Note: the PDK is modified. The flow below ran on ASAP7 with modified .lib files, in which the cells' delays, pin capacitances and power were randomly rescaled. The results are therefore not those of the original ASAP7. The other PDK files (.lef, .gds, wire RC) are unchanged.

===== src/rtl/vga_sync_rx.sv =====
// rtl/vga_sync_rx.sv - VGA timing receiver: recovers x/y from hsync/vsync and verifies timing lock
module vga_sync_rx #(
  parameter int N         = 11,
  parameter int H_VISIBLE = 640,
  parameter int H_FP      = 16,
  parameter int H_SYNC    = 96,
  parameter int H_BP      = 48,
  parameter int V_VISIBLE = 480,
  parameter int V_FP      = 10,
  parameter int V_SYNC    = 2,
  parameter int V_BP      = 33
) (
  input  logic         clk,
  input  logic         rst,
  input  logic         pix_en,
  input  logic         hsync,
  input  logic         vsync,
  output logic [N-1:0] x,
  output logic [N-1:0] y,
  output logic         active,
  output logic         frame_start,
  output logic         locked,
  output logic         err
);

  localparam int H_TOTAL = H_VISIBLE + H_FP + H_SYNC + H_BP;
  localparam int V_TOTAL = V_VISIBLE + V_FP + V_SYNC + V_BP;

  localparam logic [N-1:0] CNT_MAX    = '1;
  localparam logic [N-1:0] H_SYNC_END = N'(H_SYNC - 1);
  localparam logic [N-1:0] H_LAST     = N'(H_TOTAL - 1);
  localparam logic [N-1:0] V_SYNC_END = N'(V_SYNC - 1);
  localparam logic [N-1:0] V_LAST     = N'(V_TOTAL - 1);
  localparam logic [N-1:0] H_ACT_LO   = N'(H_SYNC + H_BP);
  localparam logic [N-1:0] H_ACT_HI   = N'(H_SYNC + H_BP + H_VISIBLE);
  localparam logic [N-1:0] V_ACT_LO   = N'(V_SYNC + V_BP);
  localparam logic [N-1:0] V_ACT_HI   = N'(V_SYNC + V_BP + V_VISIBLE);

  typedef enum logic [1:0] {
    SEARCH,
    MEASURE,
    LOCKED
  } state_t;

  state_t       state_q, state_d;
  logic [N-1:0] hcount_q, hcount_d;
  logic [N-1:0] vcount_q, vcount_d;
  logic         hs_q, hs_d;
  logic         vs_q, vs_d;
  logic         fail_q, fail_d;
  logic         frame_start_q, frame_start_d;
  logic         err_q, err_d;

  logic hs_start, hs_end, vs_start, vs_end;
  logic h_sat, v_sat, check_bad;
  logic h_in, v_in;

  always_ff @(posedge clk or posedge rst) begin
    if (rst) begin
      state_q       <= SEARCH;
      hcount_q      <= '0;
      vcount_q      <= '0;
      hs_q          <= 1'b1;
      vs_q          <= 1'b1;
      fail_q        <= 1'b0;
      frame_start_q <= 1'b0;
      err_q         <= 1'b0;
    end else begin
      state_q       <= state_d;
      hcount_q      <= hcount_d;
      vcount_q      <= vcount_d;
      hs_q          <= hs_d;
      vs_q          <= vs_d;
      fail_q        <= fail_d;
      frame_start_q <= frame_start_d;
      err_q         <= err_d;
    end
  end

  always_comb begin
    hs_start = pix_en & hs_q & ~hsync;
    hs_end   = pix_en & ~hs_q & hsync;
    vs_start = pix_en & vs_q & ~vsync;
    vs_end   = pix_en & ~vs_q & vsync;
    h_sat    = (hcount_q == CNT_MAX);
    v_sat    = (vcount_q == CNT_MAX);

    // All checks look at the counters before this sample updates them
    check_bad = (hs_end   && (hcount_q != H_SYNC_END)) ||
                (hs_start && (hcount_q != H_LAST))     ||
                (vs_end   && (vcount_q != V_SYNC_END)) ||
                (vs_start && (vcount_q != V_LAST))     ||
                (pix_en   && (h_sat || v_sat));

    hs_d     = pix_en ? hsync : hs_q;
    vs_d     = pix_en ? vsync : vs_q;
    hcount_d = hcount_q;
    vcount_d = vcount_q;
    if (pix_en) begin
      if (hs_start) begin
        hcount_d = '0;
      end else if (!h_sat) begin
        hcount_d = hcount_q + N'(1);
      end
      if (vs_start) begin
        vcount_d = '0;
      end else if (hs_start && !v_sat) begin
        vcount_d = vcount_q + N'(1);
      end
    end

    state_d       = state_q;
    fail_d        = fail_q;
    err_d         = 1'b0;
    frame_start_d = vs_start;
    case (state_q)
      SEARCH: begin
        if (vs_start) begin
          state_d = MEASURE;
          fail_d  = 1'b0;
        end
      end
      MEASURE: begin
        if (vs_start) begin
          if (!fail_q && !check_bad) begin
            state_d = LOCKED;
          end
          fail_d = 1'b0;
        end else if (check_bad) begin
          fail_d = 1'b1;
        end
      end
      LOCKED: begin
        if (check_bad) begin
          state_d = SEARCH;
          err_d   = 1'b1;
        end
      end
      default: state_d = SEARCH;
    endcase
  end

  always_comb begin
    locked      = (state_q == LOCKED);
    h_in        = (hcount_q >= H_ACT_LO) && (hcount_q < H_ACT_HI);
    v_in        = (vcount_q >= V_ACT_LO) && (vcount_q < V_ACT_HI);
    active      = locked & h_in & v_in;
    x           = active ? (hcount_q - H_ACT_LO) : '0;
    y           = active ? (vcount_q - V_ACT_LO) : '0;
    frame_start = frame_start_q;
    err         = err_q;
  end

endmodule


===== config.mk =====
export PLATFORM = asap7
export DESIGN_NAME = vga_sync_rx
export DESIGN_NICKNAME = d
export VERILOG_FILES = /design/src/rtl/vga_sync_rx.sv
export SDC_FILE = /design/constraint.sdc
export NUM_CORES = 1
export LEC_CHECK = 0
export ABC_AREA = 1
export BUFFER_PORTS_ARGS = -buffer_cell BUFx2_ASAP7_75t_R
export CELL_PAD_IN_SITES_DETAIL_PLACEMENT = 2
export CELL_PAD_IN_SITES_GLOBAL_PLACEMENT = 2
export CORE_ASPECT_RATIO = 0.5
export CORE_UTILIZATION = 41
export CORNER = TC
export DETAILED_ROUTE_END_ITERATION = 10
export PLACE_DENSITY = 0.84
export RECOVER_POWER = 50
export SYNTH_ARGS = -nofsm -noshare
export SYNTH_HDL_FRONTEND = slang
export SYNTH_SLANG_ARGS = --single-unit
export TC_NLDM_LIB_FILES = /design/modified/asap7sc7p5t_AO_RVT_TT_nldm_211120.lib /design/modified/asap7sc7p5t_INVBUF_RVT_TT_nldm_220122.lib /design/modified/asap7sc7p5t_OA_RVT_TT_nldm_211120.lib /design/modified/asap7sc7p5t_SIMPLE_RVT_TT_nldm_211120.lib /design/modified/asap7sc7p5t_SEQ_RVT_TT_nldm_220123.lib

===== constraint.sdc =====
# times in ps, capacitances in fF
create_clock -name clk -period 1110 [get_ports clk]
set_input_delay 222 -clock clk [delete_from_list [all_inputs] [get_ports clk]]
set_output_delay 222 -clock clk [all_outputs]
set_load 0.5 [all_outputs]

===== asap7_excerpts/config.mk =====
# From asap7/config.mk (excerpt)
# The design's config.mk overrides what is set with ?=.
export DONT_USE_CELLS          = *x1p*_ASAP7* *xp*_ASAP7*
export DONT_USE_CELLS          += SDF* ICG*
export PLACE_DENSITY ?= 0.60
export MIN_ROUTING_LAYER       ?= M2
export MIN_CLK_ROUTING_LAYER   ?= M4
export MAX_ROUTING_LAYER       ?= M7

===== asap7_excerpts/tech.lef =====
# From asap7/lef/asap7_tech_1x_201209.lef (excerpt)
LAYER M1
  TYPE ROUTING ;
  DIRECTION VERTICAL ;
  PITCH 0.036 ;
  WIDTH 0.018 ;
END M1
LAYER M2
  TYPE ROUTING ;
  DIRECTION HORIZONTAL ;
  WIDTH 0.018 ;
  PITCH 0.045 0.036 ;
END M2
LAYER M3
  TYPE ROUTING ;
  DIRECTION VERTICAL ;
  PITCH 0.036 ;
  WIDTH 0.018 ;
END M3
LAYER M4
  TYPE ROUTING ;
  DIRECTION HORIZONTAL ;
  PITCH 0.048 ;
  WIDTH 0.024 ;
END M4
LAYER M5
  TYPE ROUTING ;
  DIRECTION VERTICAL ;
  PITCH 0.048 ;
  WIDTH 0.024 ;
END M5
LAYER M6
  TYPE ROUTING ;
  DIRECTION HORIZONTAL ;
  PITCH 0.064 ;
  WIDTH 0.032 ;
END M6
LAYER M7
  TYPE ROUTING ;
  DIRECTION VERTICAL ;
  PITCH 0.064 ;
  WIDTH 0.032 ;
  TYPE ROUTING ;
  DIRECTION VERTICAL ;
END M7
# From asap7/lef/asap7sc7p5t_28_R_1x_220121a.lef (excerpt)
SITE asap7sc7p5t
  CLASS CORE ;
  SIZE 0.054 BY 0.270 ;
END asap7sc7p5t

===== asap7_excerpts/setRC.tcl =====
# From asap7/setRC.tcl (excerpt)
# Resistance in kohm and capacitance in fF, per um of wire. Final timing uses extracted values instead.
set_layer_rc -layer M2 -resistance 4.62311E-02 -capacitance 1.84542E-01
set_layer_rc -layer M3 -resistance 3.63251E-02 -capacitance 1.53955E-01
set_layer_rc -layer M4 -resistance 2.03083E-02 -capacitance 1.89434E-01
set_layer_rc -layer M5 -resistance 1.93005E-02 -capacitance 1.71593E-01
set_layer_rc -layer M6 -resistance 1.18619E-02 -capacitance 1.76146E-01
set_layer_rc -layer M7 -resistance 1.25311E-02 -capacitance 1.47030E-01
set_wire_rc -signal -resistance 3.23151E-02 -capacitance 1.73323E-01
set_wire_rc -clock -resistance 5.13971E-02 -capacitance 1.44549E-01

===== asap7_excerpts/modified/cells.lib =====
/* modified .lib: these are not the original PDK's values */
/* Excerpt of the modified library that the flow read. It holds, for a selection of cell families,
   the type with the most total area after synthesis of run 1. Some cells of the worst setup path
   after synthesis of run 1 are included. Some of that path's arcs have their delay table, with only
   the index points near the path's slews and loads. Of an arc's conditions, only those that set its
   delay on the path are kept. Further tables are examples, with their first few index points only.
   Units and nominal conditions, the same in each file, are given once. Everything else is left out.
   */
/* /design/modified/asap7sc7p5t_AO_RVT_TT_nldm_211120.lib (modified) */
library (asap7sc7p5t_AO_RVT_TT_nldm_211120) {
  delay_model : table_lookup;
  capacitive_load_unit (1,ff);
  leakage_power_unit : "1pW";
  time_unit : "1ps";
  voltage_unit : "1V";
  nom_voltage : 0.7;
  lu_table_template (delay_template_7x7_x1) {
    variable_1 : input_net_transition;
    variable_2 : total_output_net_capacitance;
  }
  cell (AO21x1_ASAP7_75t_R) {
    area : 0.08748;
    leakage_power () {
      value : 249.946;
    }
    pin (Y) {
      direction : output;
      function : "(A1 * A2) + (B)";
      max_capacitance : 46.08;
      timing () {
        related_pin : "A1";
        timing_sense : positive_unate;
        timing_type : combinational;
        cell_fall (delay_template_7x7_x1) {
          index_1 ("10, 20");
          index_2 ("0.72, 1.44");
          values ( \
            "32.8112, 37.5258", \
            "37.8623, 42.5587" \
          );
        }
      }
    }
    pin (A1) {
      direction : input;
      capacitance : 0.533784;
      rise_capacitance : 0.533784;
      fall_capacitance : 0.52558;
    }
    pin (A2) {
      direction : input;
      capacitance : 0.547219;
      rise_capacitance : 0.547219;
      fall_capacitance : 0.546826;
    }
    pin (B) {
      direction : input;
      capacitance : 0.547908;
      rise_capacitance : 0.54193;
      fall_capacitance : 0.547908;
    }
  }
}
/* /design/modified/asap7sc7p5t_INVBUF_RVT_TT_nldm_220122.lib (modified) */
library (asap7sc7p5t_INVBUF_RVT_TT_nldm_211120) {
  lu_table_template (delay_template_7x7_x1) {
    variable_1 : input_net_transition;
    variable_2 : total_output_net_capacitance;
  }
  power_lut_template (power_template_7x7_x1) {
    variable_1 : input_transition_time;
    variable_2 : total_output_net_capacitance;
  }
  cell (BUFx3_ASAP7_75t_R) {
    area : 0.08748;
    pin (Y) {
      direction : output;
      function : "A";
      max_capacitance : 92.16;
      timing () {
        related_pin : "A";
        timing_sense : positive_unate;
        timing_type : combinational;
        cell_fall (delay_template_7x7_x1) {
          index_1 ("5, 10, 20");
          index_2 ("5.76, 11.52, 23.04");
          values ( \
            "33.0331, 42.7421, 61.2686", \
            "35.5125, 45.2545, 63.7927", \
            "40.8403, 50.3351, 68.8562" \
          );
        }
      }
    }
    pin (A) {
      direction : input;
      capacitance : 0.755508;
      rise_capacitance : 0.755508;
      fall_capacitance : 0.755479;
    }
  }
  cell (BUFx6f_ASAP7_75t_R) {
    area : 0.1458;
    leakage_power () {
      value : 1100.94;
    }
    pin (Y) {
      direction : output;
      function : "A";
      max_capacitance : 184.32;
    }
    pin (A) {
      direction : input;
      capacitance : 1.44344;
      rise_capacitance : 1.44203;
      fall_capacitance : 1.44344;
    }
  }
  cell (INVx1_ASAP7_75t_R) {
    area : 0.04374;
    leakage_power () {
      value : 92.5974;
    }
    pin (Y) {
      direction : output;
      function : "!A";
      max_capacitance : 46.08;
      timing () {
        related_pin : "A";
        timing_sense : negative_unate;
        timing_type : combinational;
        cell_fall (delay_template_7x7_x1) {
          index_1 ("20, 40");
          index_2 ("0.72, 1.44");
          values ( \
            "12.8347, 16.9854", \
            "16.8516, 22.6347" \
          );
        }
      }
      internal_power () {
        related_pin : "A";
        rise_power (power_template_7x7_x1) {
          index_1 ("5, 10");
          index_2 ("0.72, 1.44, 2.88");
          values ( \
            "0.115497, 0.118519, 0.120561", \
            "0.110425, 0.113276, 0.114149" \
          );
        }
      }
    }
    pin (A) {
      direction : input;
      capacitance : 0.681921;
      rise_capacitance : 0.681921;
      fall_capacitance : 0.681612;
    }
  }
}
/* /design/modified/asap7sc7p5t_OA_RVT_TT_nldm_211120.lib (modified) */
library (asap7sc7p5t_OA_RVT_TT_nldm_211120) {
  lu_table_template (delay_template_7x7_x1) {
    variable_1 : input_net_transition;
    variable_2 : total_output_net_capacitance;
  }
  cell (OA21x2_ASAP7_75t_R) {
    area : 0.10206;
    pin (Y) {
      direction : output;
      function : "(A1 * B) + (A2 * B)";
      max_capacitance : 92.16;
      timing () {
        related_pin : "B";
        timing_sense : positive_unate;
        timing_type : combinational;
        when : "(A1 * !A2)";
        cell_fall (delay_template_7x7_x1) {
          index_1 ("20, 40");
          index_2 ("1.44, 2.88");
          values ( \
            "41.2689, 46.7909", \
            "52.5298, 58.2619" \
          );
        }
      }
    }
    pin (A1) {
      direction : input;
      capacitance : 0.771011;
      rise_capacitance : 0.760532;
      fall_capacitance : 0.771011;
    }
    pin (A2) {
      direction : input;
      capacitance : 0.812998;
      rise_capacitance : 0.811654;
      fall_capacitance : 0.812998;
    }
    pin (B) {
      direction : input;
      capacitance : 0.795989;
      rise_capacitance : 0.795989;
      fall_capacitance : 0.785504;
    }
  }
  cell (OAI21x1_ASAP7_75t_R) {
    area : 0.11664;
    leakage_power () {
      value : 350.213;
    }
    pin (Y) {
      direction : output;
      function : "(!A1 * !A2) + (!B)";
      max_capacitance : 46.08;
    }
    pin (A1) {
      direction : input;
      capacitance : 1.54624;
      rise_capacitance : 1.54624;
      fall_capacitance : 1.5249;
    }
    pin (A2) {
      direction : input;
      capacitance : 1.32397;
      rise_capacitance : 1.32397;
      fall_capacitance : 1.32387;
    }
    pin (B) {
      direction : input;
      capacitance : 1.73846;
      rise_capacitance : 1.73548;
      fall_capacitance : 1.73846;
    }
  }
}
/* /design/modified/asap7sc7p5t_SIMPLE_RVT_TT_nldm_211120.lib (modified) */
library (asap7sc7p5t_SIMPLE_RVT_TT_nldm_211120) {
  lu_table_template (delay_template_7x7_x1) {
    variable_1 : input_net_transition;
    variable_2 : total_output_net_capacitance;
  }
  power_lut_template (power_template_7x7_x1) {
    variable_1 : input_transition_time;
    variable_2 : total_output_net_capacitance;
  }
  cell (AND3x1_ASAP7_75t_R) {
    area : 0.08748;
    leakage_power () {
      value : 251.9;
    }
    pin (Y) {
      direction : output;
      function : "(A * B * C)";
      max_capacitance : 46.08;
      timing () {
        related_pin : "A";
        timing_sense : positive_unate;
        timing_type : combinational;
        cell_rise (delay_template_7x7_x1) {
          index_1 ("5, 10, 20");
          index_2 ("0.72, 1.44, 2.88");
          values ( \
            "29.5693, 34.6756, 43.4082", \
            "31.3187, 36.4887, 45.1211", \
            "35.1879, 40.2093, 48.9267" \
          );
        }
      }
    }
    pin (A) {
      direction : input;
      capacitance : 0.589755;
      rise_capacitance : 0.589102;
      fall_capacitance : 0.589755;
    }
    pin (B) {
      direction : input;
      capacitance : 0.553015;
      rise_capacitance : 0.553015;
      fall_capacitance : 0.541101;
    }
    pin (C) {
      direction : input;
      capacitance : 0.55229;
      rise_capacitance : 0.55229;
      fall_capacitance : 0.539277;
    }
  }
  cell (NAND2x1_ASAP7_75t_R) {
    area : 0.08748;
    pin (Y) {
      direction : output;
      function : "(!A) + (!B)";
      max_capacitance : 46.08;
      timing () {
        related_pin : "B";
        timing_sense : negative_unate;
        timing_type : combinational;
        cell_rise (delay_template_7x7_x1) {
          index_1 ("20, 40, 80, 160, 320");
          index_2 ("0.72, 1.44, 2.88, 5.76");
          values ( \
            "16.1032, 20.3037, 27.4083, 41.322", \
            "21.5088, 27.2399, 36.1623, 50.5976", \
            "29.2248, 37.1428, 49.2301, 67.6178", \
            "40.5304, 51.1726, 67.7871, 93.3145", \
            "57.5011, 71.3522, 94.4099, 129.021" \
          );
        }
      }
    }
    pin (A) {
      direction : input;
      capacitance : 1.0595;
      rise_capacitance : 1.0595;
      fall_capacitance : 1.02075;
    }
    pin (B) {
      direction : input;
      capacitance : 1.05965;
      rise_capacitance : 1.05806;
      fall_capacitance : 1.05965;
    }
  }
  cell (NAND3x1_ASAP7_75t_R) {
    area : 0.16038;
    leakage_power () {
      value : 264.388;
    }
    pin (Y) {
      direction : output;
      function : "(!A) + (!B) + (!C)";
      max_capacitance : 46.08;
      internal_power () {
        related_pin : "C";
        rise_power (power_template_7x7_x1) {
          index_1 ("5, 10, 20");
          index_2 ("0.72, 1.44");
          values ( \
            "0.63685, 0.636787", \
            "0.624804, 0.627808", \
            "0.618066, 0.615082" \
          );
        }
      }
    }
    pin (A) {
      direction : input;
      capacitance : 1.38413;
      rise_capacitance : 1.38296;
      fall_capacitance : 1.38413;
    }
    pin (B) {
      direction : input;
      capacitance : 1.34855;
      rise_capacitance : 1.34855;
      fall_capacitance : 1.29167;
    }
    pin (C) {
      direction : input;
      capacitance : 1.29256;
      rise_capacitance : 1.29256;
      fall_capacitance : 1.23031;
    }
  }
  cell (NOR2x1_ASAP7_75t_R) {
    area : 0.08748;
    leakage_power () {
      value : 118.991;
    }
    pin (Y) {
      direction : output;
      function : "(!A * !B)";
      max_capacitance : 46.08;
      timing () {
        related_pin : "A";
        timing_sense : negative_unate;
        timing_type : combinational;
        cell_fall (delay_template_7x7_x1) {
          index_1 ("40, 80");
          index_2 ("1.44, 2.88, 5.76");
          values ( \
            "40.0216, 51.0783, 68.768", \
            "53.5235, 68.7931, 92.5161" \
          );
        }
      }
    }
    pin (A) {
      direction : input;
      capacitance : 1.3218;
      rise_capacitance : 1.27214;
      fall_capacitance : 1.3218;
    }
    pin (B) {
      direction : input;
      capacitance : 1.34268;
      rise_capacitance : 1.34268;
      fall_capacitance : 1.33942;
    }
  }
  cell (OR3x1_ASAP7_75t_R) {
    area : 0.08748;
    leakage_power () {
      value : 177.816;
    }
    pin (Y) {
      direction : output;
      function : "(A) + (B) + (C)";
      max_capacitance : 46.08;
      timing () {
        related_pin : "A";
        timing_sense : positive_unate;
        timing_type : combinational;
        cell_rise (delay_template_7x7_x1) {
          index_1 ("5, 10, 20");
          index_2 ("0.72, 1.44, 2.88");
          values ( \
            "21.8197, 26.8386, 36.3763", \
            "24.5679, 29.5772, 39.1301", \
            "29.2829, 34.3044, 43.8677" \
          );
        }
      }
    }
    pin (A) {
      direction : input;
      capacitance : 0.603339;
      rise_capacitance : 0.603339;
      fall_capacitance : 0.6012;
    }
    pin (B) {
      direction : input;
      capacitance : 0.564123;
      rise_capacitance : 0.552578;
      fall_capacitance : 0.564123;
    }
    pin (C) {
      direction : input;
      capacitance : 0.564415;
      rise_capacitance : 0.551792;
      fall_capacitance : 0.564415;
    }
  }
  cell (TIEHIx1_ASAP7_75t_R) {
    area : 0.04374;
    leakage_power () {
      value : 1.51692;
    }
    pin (H) {
      direction : output;
      function : "1";
    }
  }
  cell (XOR2x2_ASAP7_75t_R) {
    area : 0.16038;
    leakage_power () {
      value : 547.986;
    }
    pin (Y) {
      direction : output;
      function : "(A * !B) + (!A * B)";
      max_capacitance : 92.16;
      timing () {
        related_pin : "A";
        timing_sense : positive_unate;
        timing_type : combinational;
        when : "!B";
        cell_rise (delay_template_7x7_x1) {
          index_1 ("5, 10, 20");
          index_2 ("1.44, 2.88");
          values ( \
            "34.044, 39.8178", \
            "35.8269, 41.5966", \
            "39.1326, 44.8754" \
          );
        }
      }
    }
    pin (A) {
      direction : input;
      capacitance : 1.26155;
      rise_capacitance : 1.14963;
      fall_capacitance : 1.26155;
    }
    pin (B) {
      direction : input;
      capacitance : 1.33168;
      rise_capacitance : 1.33168;
      fall_capacitance : 1.32114;
    }
  }
}
/* /design/modified/asap7sc7p5t_SEQ_RVT_TT_nldm_220123.lib (modified) */
library (asap7sc7p5t_SEQ_RVT_TT_nldm_220123) {
  lu_table_template (delay_template_7x7) {
    variable_1 : input_net_transition;
    variable_2 : total_output_net_capacitance;
  }
  power_lut_template (passive_power_template_7x1) {
    variable_1 : input_transition_time;
  }
  cell (DFFASRHQNx1_ASAP7_75t_R) {
    area : 0.37908;
    leakage_power () {
      value : 706.96;
    }
    pin (QN) {
      direction : output;
      function : "IQN";
      max_capacitance : 46.08;
      timing () {
        related_pin : "CLK";
        timing_sense : non_unate;
        timing_type : rising_edge;
        cell_fall (delay_template_7x7) {
          index_1 ("5, 10");
          index_2 ("2.88, 5.76, 11.52");
          values ( \
            "115.612, 138.71, 175.887", \
            "118.586, 141.684, 178.87" \
          );
        }
      }
    }
    pin (CLK) {
      direction : input;
      capacitance : 0.638801;
      rise_capacitance : 0.638801;
      fall_capacitance : 0.636312;
      internal_power () {
        when : "(!D * !RESETN * !SETN * !QN)";
        rise_power (passive_power_template_7x1) {
          index_1 ("5, 10");
          values ( \
            "0.408531, 0.404085" \
          );
        }
      }
    }
    pin (D) {
      direction : input;
      capacitance : 0.775117;
      rise_capacitance : 0.775117;
      fall_capacitance : 0.771082;
    }
    pin (RESETN) {
      direction : input;
      capacitance : 1.02091;
      rise_capacitance : 1.02091;
      fall_capacitance : 1.01751;
    }
    pin (SETN) {
      direction : input;
      capacitance : 1.48964;
      rise_capacitance : 1.48659;
      fall_capacitance : 1.48964;
    }
    ff (IQN,IQNN) {
      clear : "!SETN";
      clocked_on : "CLK";
      next_state : "!D";
      preset : "!RESETN";
    }
  }
}

# results with the modified .lib
# Cells and area after synthesis of run 1, for the excerpt's cell types
synth_cell_usage:
  columns: ["cell", "n", "total_area_um2"]
  rows:
  - ["DFFASRHQNx1", 29, 10.993]
  - ["NAND3x1", 30, 4.811]
  - ["NAND2x1", 52, 4.549]
  - ["INVx1", 78, 3.412]
  - ["XOR2x2", 11, 1.764]
  - ["AND3x1", 17, 1.487]
  - ["AO21x1", 14, 1.225]
  - ["NOR2x1", 12, 1.050]
  - ["OAI21x1", 9, 1.050]
  - ["OR3x1", 10, 0.875]
  - ["BUFx6f", 4, 0.583]
  - ["OA21x2", 4, 0.408]
  - ["BUFx3", 2, 0.175]
  - ["TIEHIx1", 1, 0.044]
  - ["types not in the excerpt (17)", 35, 4.243]
  - ["all cells", 308, 36.669]

# Slew, load and delay along the worst setup path after synthesis of run 1
# No wires, ideal clock.
synth_launch:
  path_type: "register to output"
  launch_clk_at_ps: 0.0
synth_arcs:
  columns: ["cell", "arc", "edge_in_out", "in_slew_ps", "load_fF", "cell_delay_ps", "out_arrival_ps"]
  rows:
  - ["DFFASRHQNx1", "CLK -> QN", "rise -> fall", 0.0, 5.34, 132.4, 132.4]
  - ["NAND2x1", "B -> Y", "fall -> rise", 92.5, 2.82, 51.6, 183.9]
  - ["NOR2x1", "A -> Y", "rise -> fall", 58.6, 3.64, 64.7, 248.7]
  - ["NAND2x1", "B -> Y", "fall -> rise", 72.0, 0.68, 27.3, 276.0]
  - ["INVx1", "A -> Y", "rise -> fall", 29.5, 0.53, 13.4, 289.4]
  - ["AO21x1", "A1 -> Y", "fall -> fall", 14.0, 1.38, 39.1, 328.5]
  - ["OA21x2", "B -> Y", "fall -> fall", 24.0, 0.76, 40.9, 369.4]
  - ["BUFx3", "A -> Y", "fall -> fall", 18.7, 12.28, 50.9, 420.2]
  - ["BUFx4f", "A -> Y", "fall -> fall", 46.3, 12.65, 58.3, 478.5]
  - ["NAND3x1", "B -> Y", "fall -> rise", 38.7, 0.68, 27.8, 506.4]
  - ["INVx1", "A -> Y", "rise -> fall", 26.5, 0.50, 12.7, 519.1]
synth_capture:
  t_arrival_ps: 519.1
  t_required_ps: 888.0
  path_slack_ps: 368.9

# results with the modified .lib
==> results of run 1 <==
[cells by family (layout without fill, tap and decap cells)]
| logic type | count (synthesis) | count (layout) | synth area share [%] |
|---|---|---|---|
| buf+inv | 91 | 116 | 12.9 |
| simple gates | 139 | 139 | 40.8 |
| compound gates | 36 | 36 | 11.3 |
| flops | 29 | 29 | 30.0 |
| other cells | 2 | 32 | 0.239 |
| xor+xnor | 11 | 11 | 4.81 |
[registers in the layout (all words and copies together) (netlist names)]
register	count
hcount_q	11
vcount_q	11
state_q	2
err	1
fail_q	1
frame_start	1
hs_q	1
vs_q	1
[stage by stage]
stage                     hold WS, ps  utilization [%]  cell area (um2)
after floorplan                   122                -             38.0
after global placement            127             46.6             40.3
after detailed placement          128             46.6             40.3
after CTS                         127             47.4             41.0
after global routing              131             47.4             41.0
final                             126             47.4             41.0
[power breakdown]
part / total [mW] / switching (mW) / internal (mW)
Clock: 0.0263 / 0.0147 / 0.0116
Sequential: 0.0581 / 0.0107 / 0.0474
Combinational: 0.0612 / 0.0348 / 0.0264
Total: 0.146 / 0.0601 / 0.0854
[area by class of cell]
| cell class | count | share of cell area, % |
|---|---|---|
| Sequential cell | 29 | 26.8 |
| Clock inverter | 3 | 0.463 |
| Clock buffer | 5 | 1.25 |
| Inverter | 79 | 8.54 |
| Multi-Input combinational cell | 186 | 50.9 |
| Tie cell | 32 | 3.42 |
| Timing Repair Buffer | 29 | 5.20 |
| Tap cell | 48 | 3.42 |
[cell usage in the layout (no fill, tap or decap), types with 2 or more instances in the layout]
cell type    netlist  layout
NOR2x1            12      12
OA21x2             4       4
NAND3x1           30      30
INVx2              0       2
OAI21x1            9       9
TIEHIx1            1      29
BUFx2              5      28
BUFx4              0       5
TIELOx1            1       3
AOI21x1            3       3
OR3x1             10      10
NOR2x2             2       2
NAND2x2            3       3
AND2x2             8       8
AOI221x1           3       3
DFFASRHQNx1       29      29
NAND2x1           52      52
AO21x1            14      14
INVx1             78      78
XOR2x2            11      11
AND3x1            17      17
[worst max-delay path, cell delays in order, from the launching register on]
cell and delay, ps:
DFFASRHQNx1 168, NOR2x2 90, NOR2x1 76, AO21x1 73, AND3x1 61, AOI21x1 31
BUFx3 84, NAND3x1 40, INVx1 20, BUFx2 34
[path summary, 6_finish.rpt]
| check | startpoint | to | slack (ps) | cells past startpoint |
|---|---|---|---|---|
| worst max-delay path | vcount_q[0] | x[3] | 111 | 9 |
| worst min register to register | hcount_q[3] | hcount_q[3] | 126 | 2 |
| worst min-delay path | hcount_q[3] | hcount_q[3] | 126 | 2 |
| min in group asynchronous | rst | hcount_q[4] | 210 | 2 |
| max in group asynchronous | rst | vs_q | 673 | 2 |
| worst max register to register | vcount_q[0] | vcount_q[6] | 444 | 10 |
[metal layers]
metal | part of all wire [%] | vias to the layer above
M5 | 2.5 | 0
M7 | 0 | -
M6 | 0 | 0
M2 | 41 | 1462
M3 | 50 | 76
M4 | 6.5 | 23
M1 | - | 1013
==> results.cfg, run 1 <==
[sta]
slew_headroom_pct = -37.5
fin_skew_ps = 4.78
tns_ps = 0
grt_setup_unrepaired = false
finalCritPeriodShare_pct = 90.0
tightest_slew_ps = 440
setup_viol = 0
hold_viol_final = 0
period_minus_slack_ps = 999
slew_viol_final = 30
post-route-worst-setup-slack_ps = 111
max_freq_mhz = 1000

[final_layout]
ff_latch_area_um2 = 11.0
final_cell_count_no_fill = 411
syn2layout_area_growth_pct = 11.7
nNetsFinal = 367
multi_input_area_um2 = 20.8
antenna_cells = 0
drive_above_1_share_pct = 19.6
nFillCells = 612

[setup_path]
crit_type = reg -> out
setup.worst_path.end_class = primary output
crit_fanout = 19
worstPathArrival_ps = 777
cp-start-kind = flip-flop
required_ps = 888

[logic_synthesis]
postSynth.asyncResetShare_pct = 100
synth_seq_cells = 29
synthesis.area_um2 = 36.7
syn_area_per_cell_um2 = 0.119
yosysSeqAreaShare_pct = 30.0
yosysWarnings = 1
synth_area_leader_cell = DFFASRHQNx1
synth.most_common_cell = INVx1
syn_inst = 308
synth_cell_type_count = 31
synth.area.top_cells = DFFASRHQNx1, NAND3x1, NAND2x1
synth_ff_type = DFFASRHQNx1
synth_common_cells = INVx1, NAND2x1, NAND3x1, DFFASRHQNx1, AND3x1
synth_top_area_share_pct = 30.0

[placed_design]
port_buffers = 27
dp_hpwl_um = 605
placedCellCount = 403
dp_worst_setup_slack_ps = 220
gp_congestion = 0.515

[detailed_routing]
drt-pass1-iter-count = 3
m4_length_um = 50
routedWlPerCell_um = 1.88
drt_iter0_markers = 52
via_count = 2574
dr_wl_m3_um = 387
ant_nets = 0
vias_per_cell = 6.26
m2_length_um = 313
wirelength_um = 771
drc = 0

[global_route]
grt_pass1_vias = 2559
busiest_layer = M2
grt_use_m2_pct = 17.0
gr-usage-m4_pct = 2.62
grt_overflow_total = 0
grt_start_max_net_pins = 30
gr-usage-all-layers_pct = 7.38
grt_use_m3_pct = 14.7
grt_pass1_wl_um = 1240

[clock_network]
cts_resized = 0
clock_path_buffers = 2
cts_sinks = 29
cts_tree = built
cts_root_buf = BUFx4
insertion_delay_ps = 86
postCtsSetupRepairBufs = 0
htreeDepth = 2
clk_pin_slew_ps = 36
cts_hold_buf = 0
cts_buffers = 5

[floorplanning]
core_um2 = 86.4
rows = 24
initial_core_util_pct = 42.4
die_width_um = 15.4
die-area_um2 = 134
io_pins = 31
die_h_um = 8.69

[run_status]
status = finished with violations
violations = max-slew violations

[power]
power_density_nw_per_um2 = 3550
p_leak_nw = 67.4
power_mw = 0.146
vdd_drop_max_mv = 0.755

[flow_run]
max_cap_viol_count = 0

[min_path]
hold_path_class = reg -> reg
Note: power is estimated with default switching activity, not from simulation.
==> inputs of run 2 (changes only) <==
Settings changed: GPL_ROUTABILITY_DRIVEN set to 0, MAX_ROUTING_LAYER set to M5, SETUP_SLACK_MARGIN set to 20.0.
# results with the modified .lib
==> results.cfg, run 2 (same netlist as run 1, synthesis figures left out) <==
[run_status]
status = finished with violations
violations = max-slew violations

[clock_network]
insertion_delay_ps = 88
clk_pin_slew_ps = 37
cts_sinks = 29
cts_hold_buf = 0
cts_root_buf = BUFx4
postCtsSetupRepairBufs = 0
cts_tree = built
clock_path_buffers = 2
cts_buffers = 5
htreeDepth = 2
cts_resized = 0

[sta]
setup_viol = 0
finalCritPeriodShare_pct = 90.1
fin_skew_ps = 4.97
post-route-worst-setup-slack_ps = 110
max_freq_mhz = 1000
slew_viol_final = 30
hold_viol_final = 0
slew_headroom_pct = -37.6
period_minus_slack_ps = 1000
whs_ps = 125
tightest_slew_ps = 440
grt_setup_unrepaired = false
tns_ps = 0

[setup_path]
crit_type = reg -> out
required_ps = 888
setup.worst_path.end_class = primary output
slowest_delay_ps = 169
r2r_setup_slack_ps = 441
worst_path_max_delay_cell = DFFASRHQNx1
worstPathArrival_ps = 778
crit_fanout = 19
cp-start-kind = flip-flop
path_cells = NOR2x2 > NOR2x1 > AO21x1 > AND3x1 > AOI21x1 > BUFx3 > NAND3x1 > INVx1 > BUFx2

[final_layout]
nNetsFinal = 367
finish.utilization_pct = 47.4
antenna_cells = 0
final_common_cell = INVx1
syn2layout_area_growth_pct = 11.7
mostFrequentLayoutCells = INVx1, NAND2x1, NAND3x1
top_regs = hcount_q: 11 flops, vcount_q: 11 flops, state_q: 2 flops
drive_above_1_share_pct = 19.6

[detailed_routing]
via_count = 2565
m4_length_um = 46
wirelength_um = 776
routedWlPerCell_um = 1.89
drt_iter0_markers = 44
m2_length_um = 325
ant_nets = 0
drt-pass1-iter-count = 2
drc = 0
vias_per_cell = 6.24
dr_wl_m3_um = 383

[floorplanning]
rows = 24
initial_core_util_pct = 42.4
core_um2 = 86.4
die_width_um = 15.4
die_h_um = 8.69
io_pins = 31
die-area_um2 = 134

[placed_design]
port_buffers = 27
dp_hpwl_um = 608
dp_worst_setup_slack_ps = 218

[global_route]
gr-usage-all-layers_pct = 9.80
grt_pass1_vias = 2595
grt_overflow_total = 0
grt_start_max_net_pins = 30
grt_pass1_wl_um = 1250

[flow_run]
max_cap_viol_count = 0

[power]
p_leak_nw = 67.4
vdd_drop_max_mv = 0.728
power_density_nw_per_um2 = 3560
power_mw = 0.146

[min_path]
hold_path_class = reg -> reg
==> run 2: cell counts in the layout (fill, tap and decap cells not counted) <==
Identical to the previous run, type by type.
==> run 2: metal layers <==
layer	part of all wire, %	up-vias	global-route usage [%]
M2	42	1461	17.1
M1	-	1013	-
M5	2.6	0	2.11
M7	0	-	-
M6	0	0	-
M3	49	67	14.9
M4	5.9	24	2.71
==> run 2: worst paths after layout <==
kind                             start           to  depth (start not counted)
max reg2reg                vcount_q[0]  vcount_q[6]                         10
min in group asynchronous          rst  hcount_q[4]                          2
max                        vcount_q[0]         x[3]                          9
min reg2reg                hcount_q[3]  hcount_q[3]                          2
min                        hcount_q[3]  hcount_q[3]                          2
max in group asynchronous          rst         vs_q                          2
==> run 2: through the flow <==
stage / std cells / instance area [um2]
2_1_floorplan: 338 / 38.0
3_3_place_gp: 403 / 40.3
3_5_place_dp: 403 / 40.3
4_1_cts: 411 / 41.0
5_1_grt: 411 / 41.0
6_report: 411 / 41.0
==> run 2: power breakdown <==
group,switching [mW],total (mW),internal [mW]
registers,0.0107,0.0581,0.0474
clock network,0.0150,0.0267,0.0116
logic,0.0348,0.0612,0.0264
==> run 2: worst max-delay path, delay by kind of cell, from the launching register on <==
family,cells,cell delay [ps]
flip-flops,1,169
buffers and inverters,3,139
AO/OA/AOI/OAI,2,102
AND/OR/NAND/NOR,4,268
==> run 2: area by class of cell <==
cell class / count / area, um2
inverters: 79 / 3.50
multi-input cells: 186 / 20.8
clock buffers: 5 / 0.510
flip-flops and latches: 29 / 11.0
fillers: 612 / 45.5
tie cells: 32 / 1.40
repair buffers: 29 / 2.13
well taps: 48 / 1.40
clock inverters: 3 / 0.190
==> inputs of run 3 (changes only) <==
--- a/config.mk
+++ b/config.mk
@@ -11,10 +11,11 @@
 export CELL_PAD_IN_SITES_GLOBAL_PLACEMENT = 2
 export CORE_ASPECT_RATIO = 0.5
-export CORE_UTILIZATION = 41
+export CORE_MARGIN = 1.5
+export CORE_UTILIZATION = 34
 export CORNER = TC
 export DETAILED_ROUTE_END_ITERATION = 10
 export GPL_ROUTABILITY_DRIVEN = 0
 export MAX_ROUTING_LAYER = M5
-export PLACE_DENSITY = 0.84
+export PLACE_DENSITY = 0.74
 export RECOVER_POWER = 50
 export SETUP_SLACK_MARGIN = 20.0
==> constraint.sdc (replaced) <==
# times in ps, capacitances in fF
create_clock -name clk -period 860 [get_ports clk]
set_input_delay 172 -clock clk [delete_from_list [all_inputs] [get_ports clk]]
set_output_delay 172 -clock clk [all_outputs]
set_load 2 [all_outputs]
# results with the modified .lib
==> results.cfg, run 3 (same netlist as run 1, synthesis figures left out) <==
[run_status]
status = finished with violations
violations = max-slew violations

[detailed_routing]
ant_nets = 0
wirelength_um = 845
drt_iter0_markers = 31
drc = 0
drt-pass1-iter-count = 4
routedWlPerCell_um = 1.94
via_count = 2653
vias_per_cell = 6.10

[power]
power_density_nw_per_um2 = 4650
p_leak_nw = 77.0
vdd_drop_max_mv = 1.09
power_mw = 0.199

[clock_network]
insertion_delay_ps = 88
cts_root_buf = BUFx4
cts_buffers = 5
cts_tree = built
cts_hold_buf = 0
clock_path_buffers = 2
htreeDepth = 2
cts_sinks = 29
clk_pin_slew_ps = 34

[setup_path]
crit_fanout = 14
critPathMostFrequentCell = INVx1
worstRegToRegCells = 11
path_cells = INVx1 > OR3x1 > AND3x1 > OR4x1 > AOI21x1 > BUFx4f > NAND3x1 > INVx1 > BUFx2
required_ps = 688
setup.worst_path.end_class = primary output
worstPathArrival_ps = 637
r2r-start = vcount_q[0]
worst_path_max_delay_cell = DFFASRHQNx1
crit_type = reg -> out
slowest_delay_ps = 132
cp-start-kind = flip-flop
critPathLaunch = hcount_q[6]

[placed_design]
port_buffers = 27
dp_hpwl_um = 652

[flow_run]
max_cap_viol_count = 0

[floorplanning]
die_width_um = 17.7
core_um2 = 103
io_pins = 31
die-area_um2 = 183
die_h_um = 10.3
initial_core_util_pct = 35.7
rows = 26

[final_layout]
mostFrequentLayoutCells = INVx1, NAND2x1, NAND3x1
syn2layout_area_growth_pct = 16.8
finish.utilization_pct = 41.7
nNetsFinal = 387
nFillCells = 707
top_regs = hcount_q: 11 flops, vcount_q: 11 flops, state_q: 2 flops
drive_above_1_share_pct = 23.5
antenna_cells = 0
final_common_cell = INVx1

[sta]
finalCritPeriodShare_pct = 94.1
tns_ps = 0
grt_setup_unrepaired = false
period_minus_slack_ps = 809
slew_headroom_pct = -37.7
fin_skew_ps = 4.65
hold_viol_final = 0
slew_viol_final = 30
setup_viol = 0
max_freq_mhz = 1240
tightest_slew_ps = 441

[global_route]
grt_start_max_net_pins = 30
gr-usage-all-layers_pct = 7.47
grt_pass1_wl_um = 1370
grt_pass1_vias = 2656
grt_overflow_total = 0

[min_path]
min_from = hcount_q[3]
hold_path_class = reg -> reg
hold_depth = 2
## run 3: cell types whose count changed in the layout (fill, tap and decap cells not counted), sizes merged
cell  delta
BUF     +20
## run 3: metrics by stage
step	hold WS, ps	cell area, um2	setup WS [ps]	std cells
after floorplan	122	38.0	160	338
after global placement	127	40.8	76.3	411
after detailed placement	126	40.8	65.1	411
after CTS	110	42.0	21.5	424
after global routing	130	42.8	21.6	435
final	124	42.8	50.8	435
## run 3: path summary, 6_finish.rpt
| path | to | slack, ps |
|---|---|---|
| max reg2reg | vcount_q[6] | 201 |
| min in group asynchronous | hcount_q[4] | 158 |
| max in group asynchronous | vs_q | 473 |
| max | x[0] | 51 |
| min reg2reg | hcount_q[3] | 124 |
| min | hcount_q[3] | 124 |
## run 3: layout make-up
| type | count | area, um2 | area share [%] |
|---|---|---|---|
| Inverter | 79 | 3.46 | 8.07 |
| Sequential cell | 29 | 11.0 | 25.7 |
| Multi-Input combinational cell | 186 | 20.8 | 48.6 |
| Clock inverter | 3 | 0.190 | 0.443 |
| Clock buffer | 5 | 0.510 | 1.19 |
| Tap cell | 52 | 1.52 | 3.54 |
| Tie cell | 32 | 1.40 | 3.27 |
| Timing Repair Buffer | 49 | 3.95 | 9.23 |
## run 3: timing repair
item | in CTS | in global routing
pin swaps | 0 | 0
setup buffers | 5 | 11
endpoints found under the hold margin | 0 | 0
resized for setup | 1 | 2
endpoints found under the setup margin | 20 | 20
## run 3: layer usage
layer	GRT usage (%)	wire length, um	part of all wire [%]	vias to the layer above
M7	-	0	0	-
M6	-	0	0	0
M5	1.56	20	2.4	0
M4	1.68	37	4.4	22
M3	11.5	419	50	73
M2	13.1	367	43	1505
M1	-	-	-	1053
## run 3: power by group
part / total, mW / internal, mW / switching, mW
Clock: 0.0340 / 0.0150 / 0.0190
Sequential: 0.0710 / 0.0612 / 0.00986
Combinational: 0.0938 / 0.0423 / 0.0514
Total: 0.199 / 0.119 / 0.0803
## run 3: critical path, delay by kind of cell, from the launching register on
family	cells	cell delay, ps
flip-flops	1	132
buffers and inverters	4	174
AO/OA/AOI/OAI	1	40
AND/OR/NAND/NOR	4	190
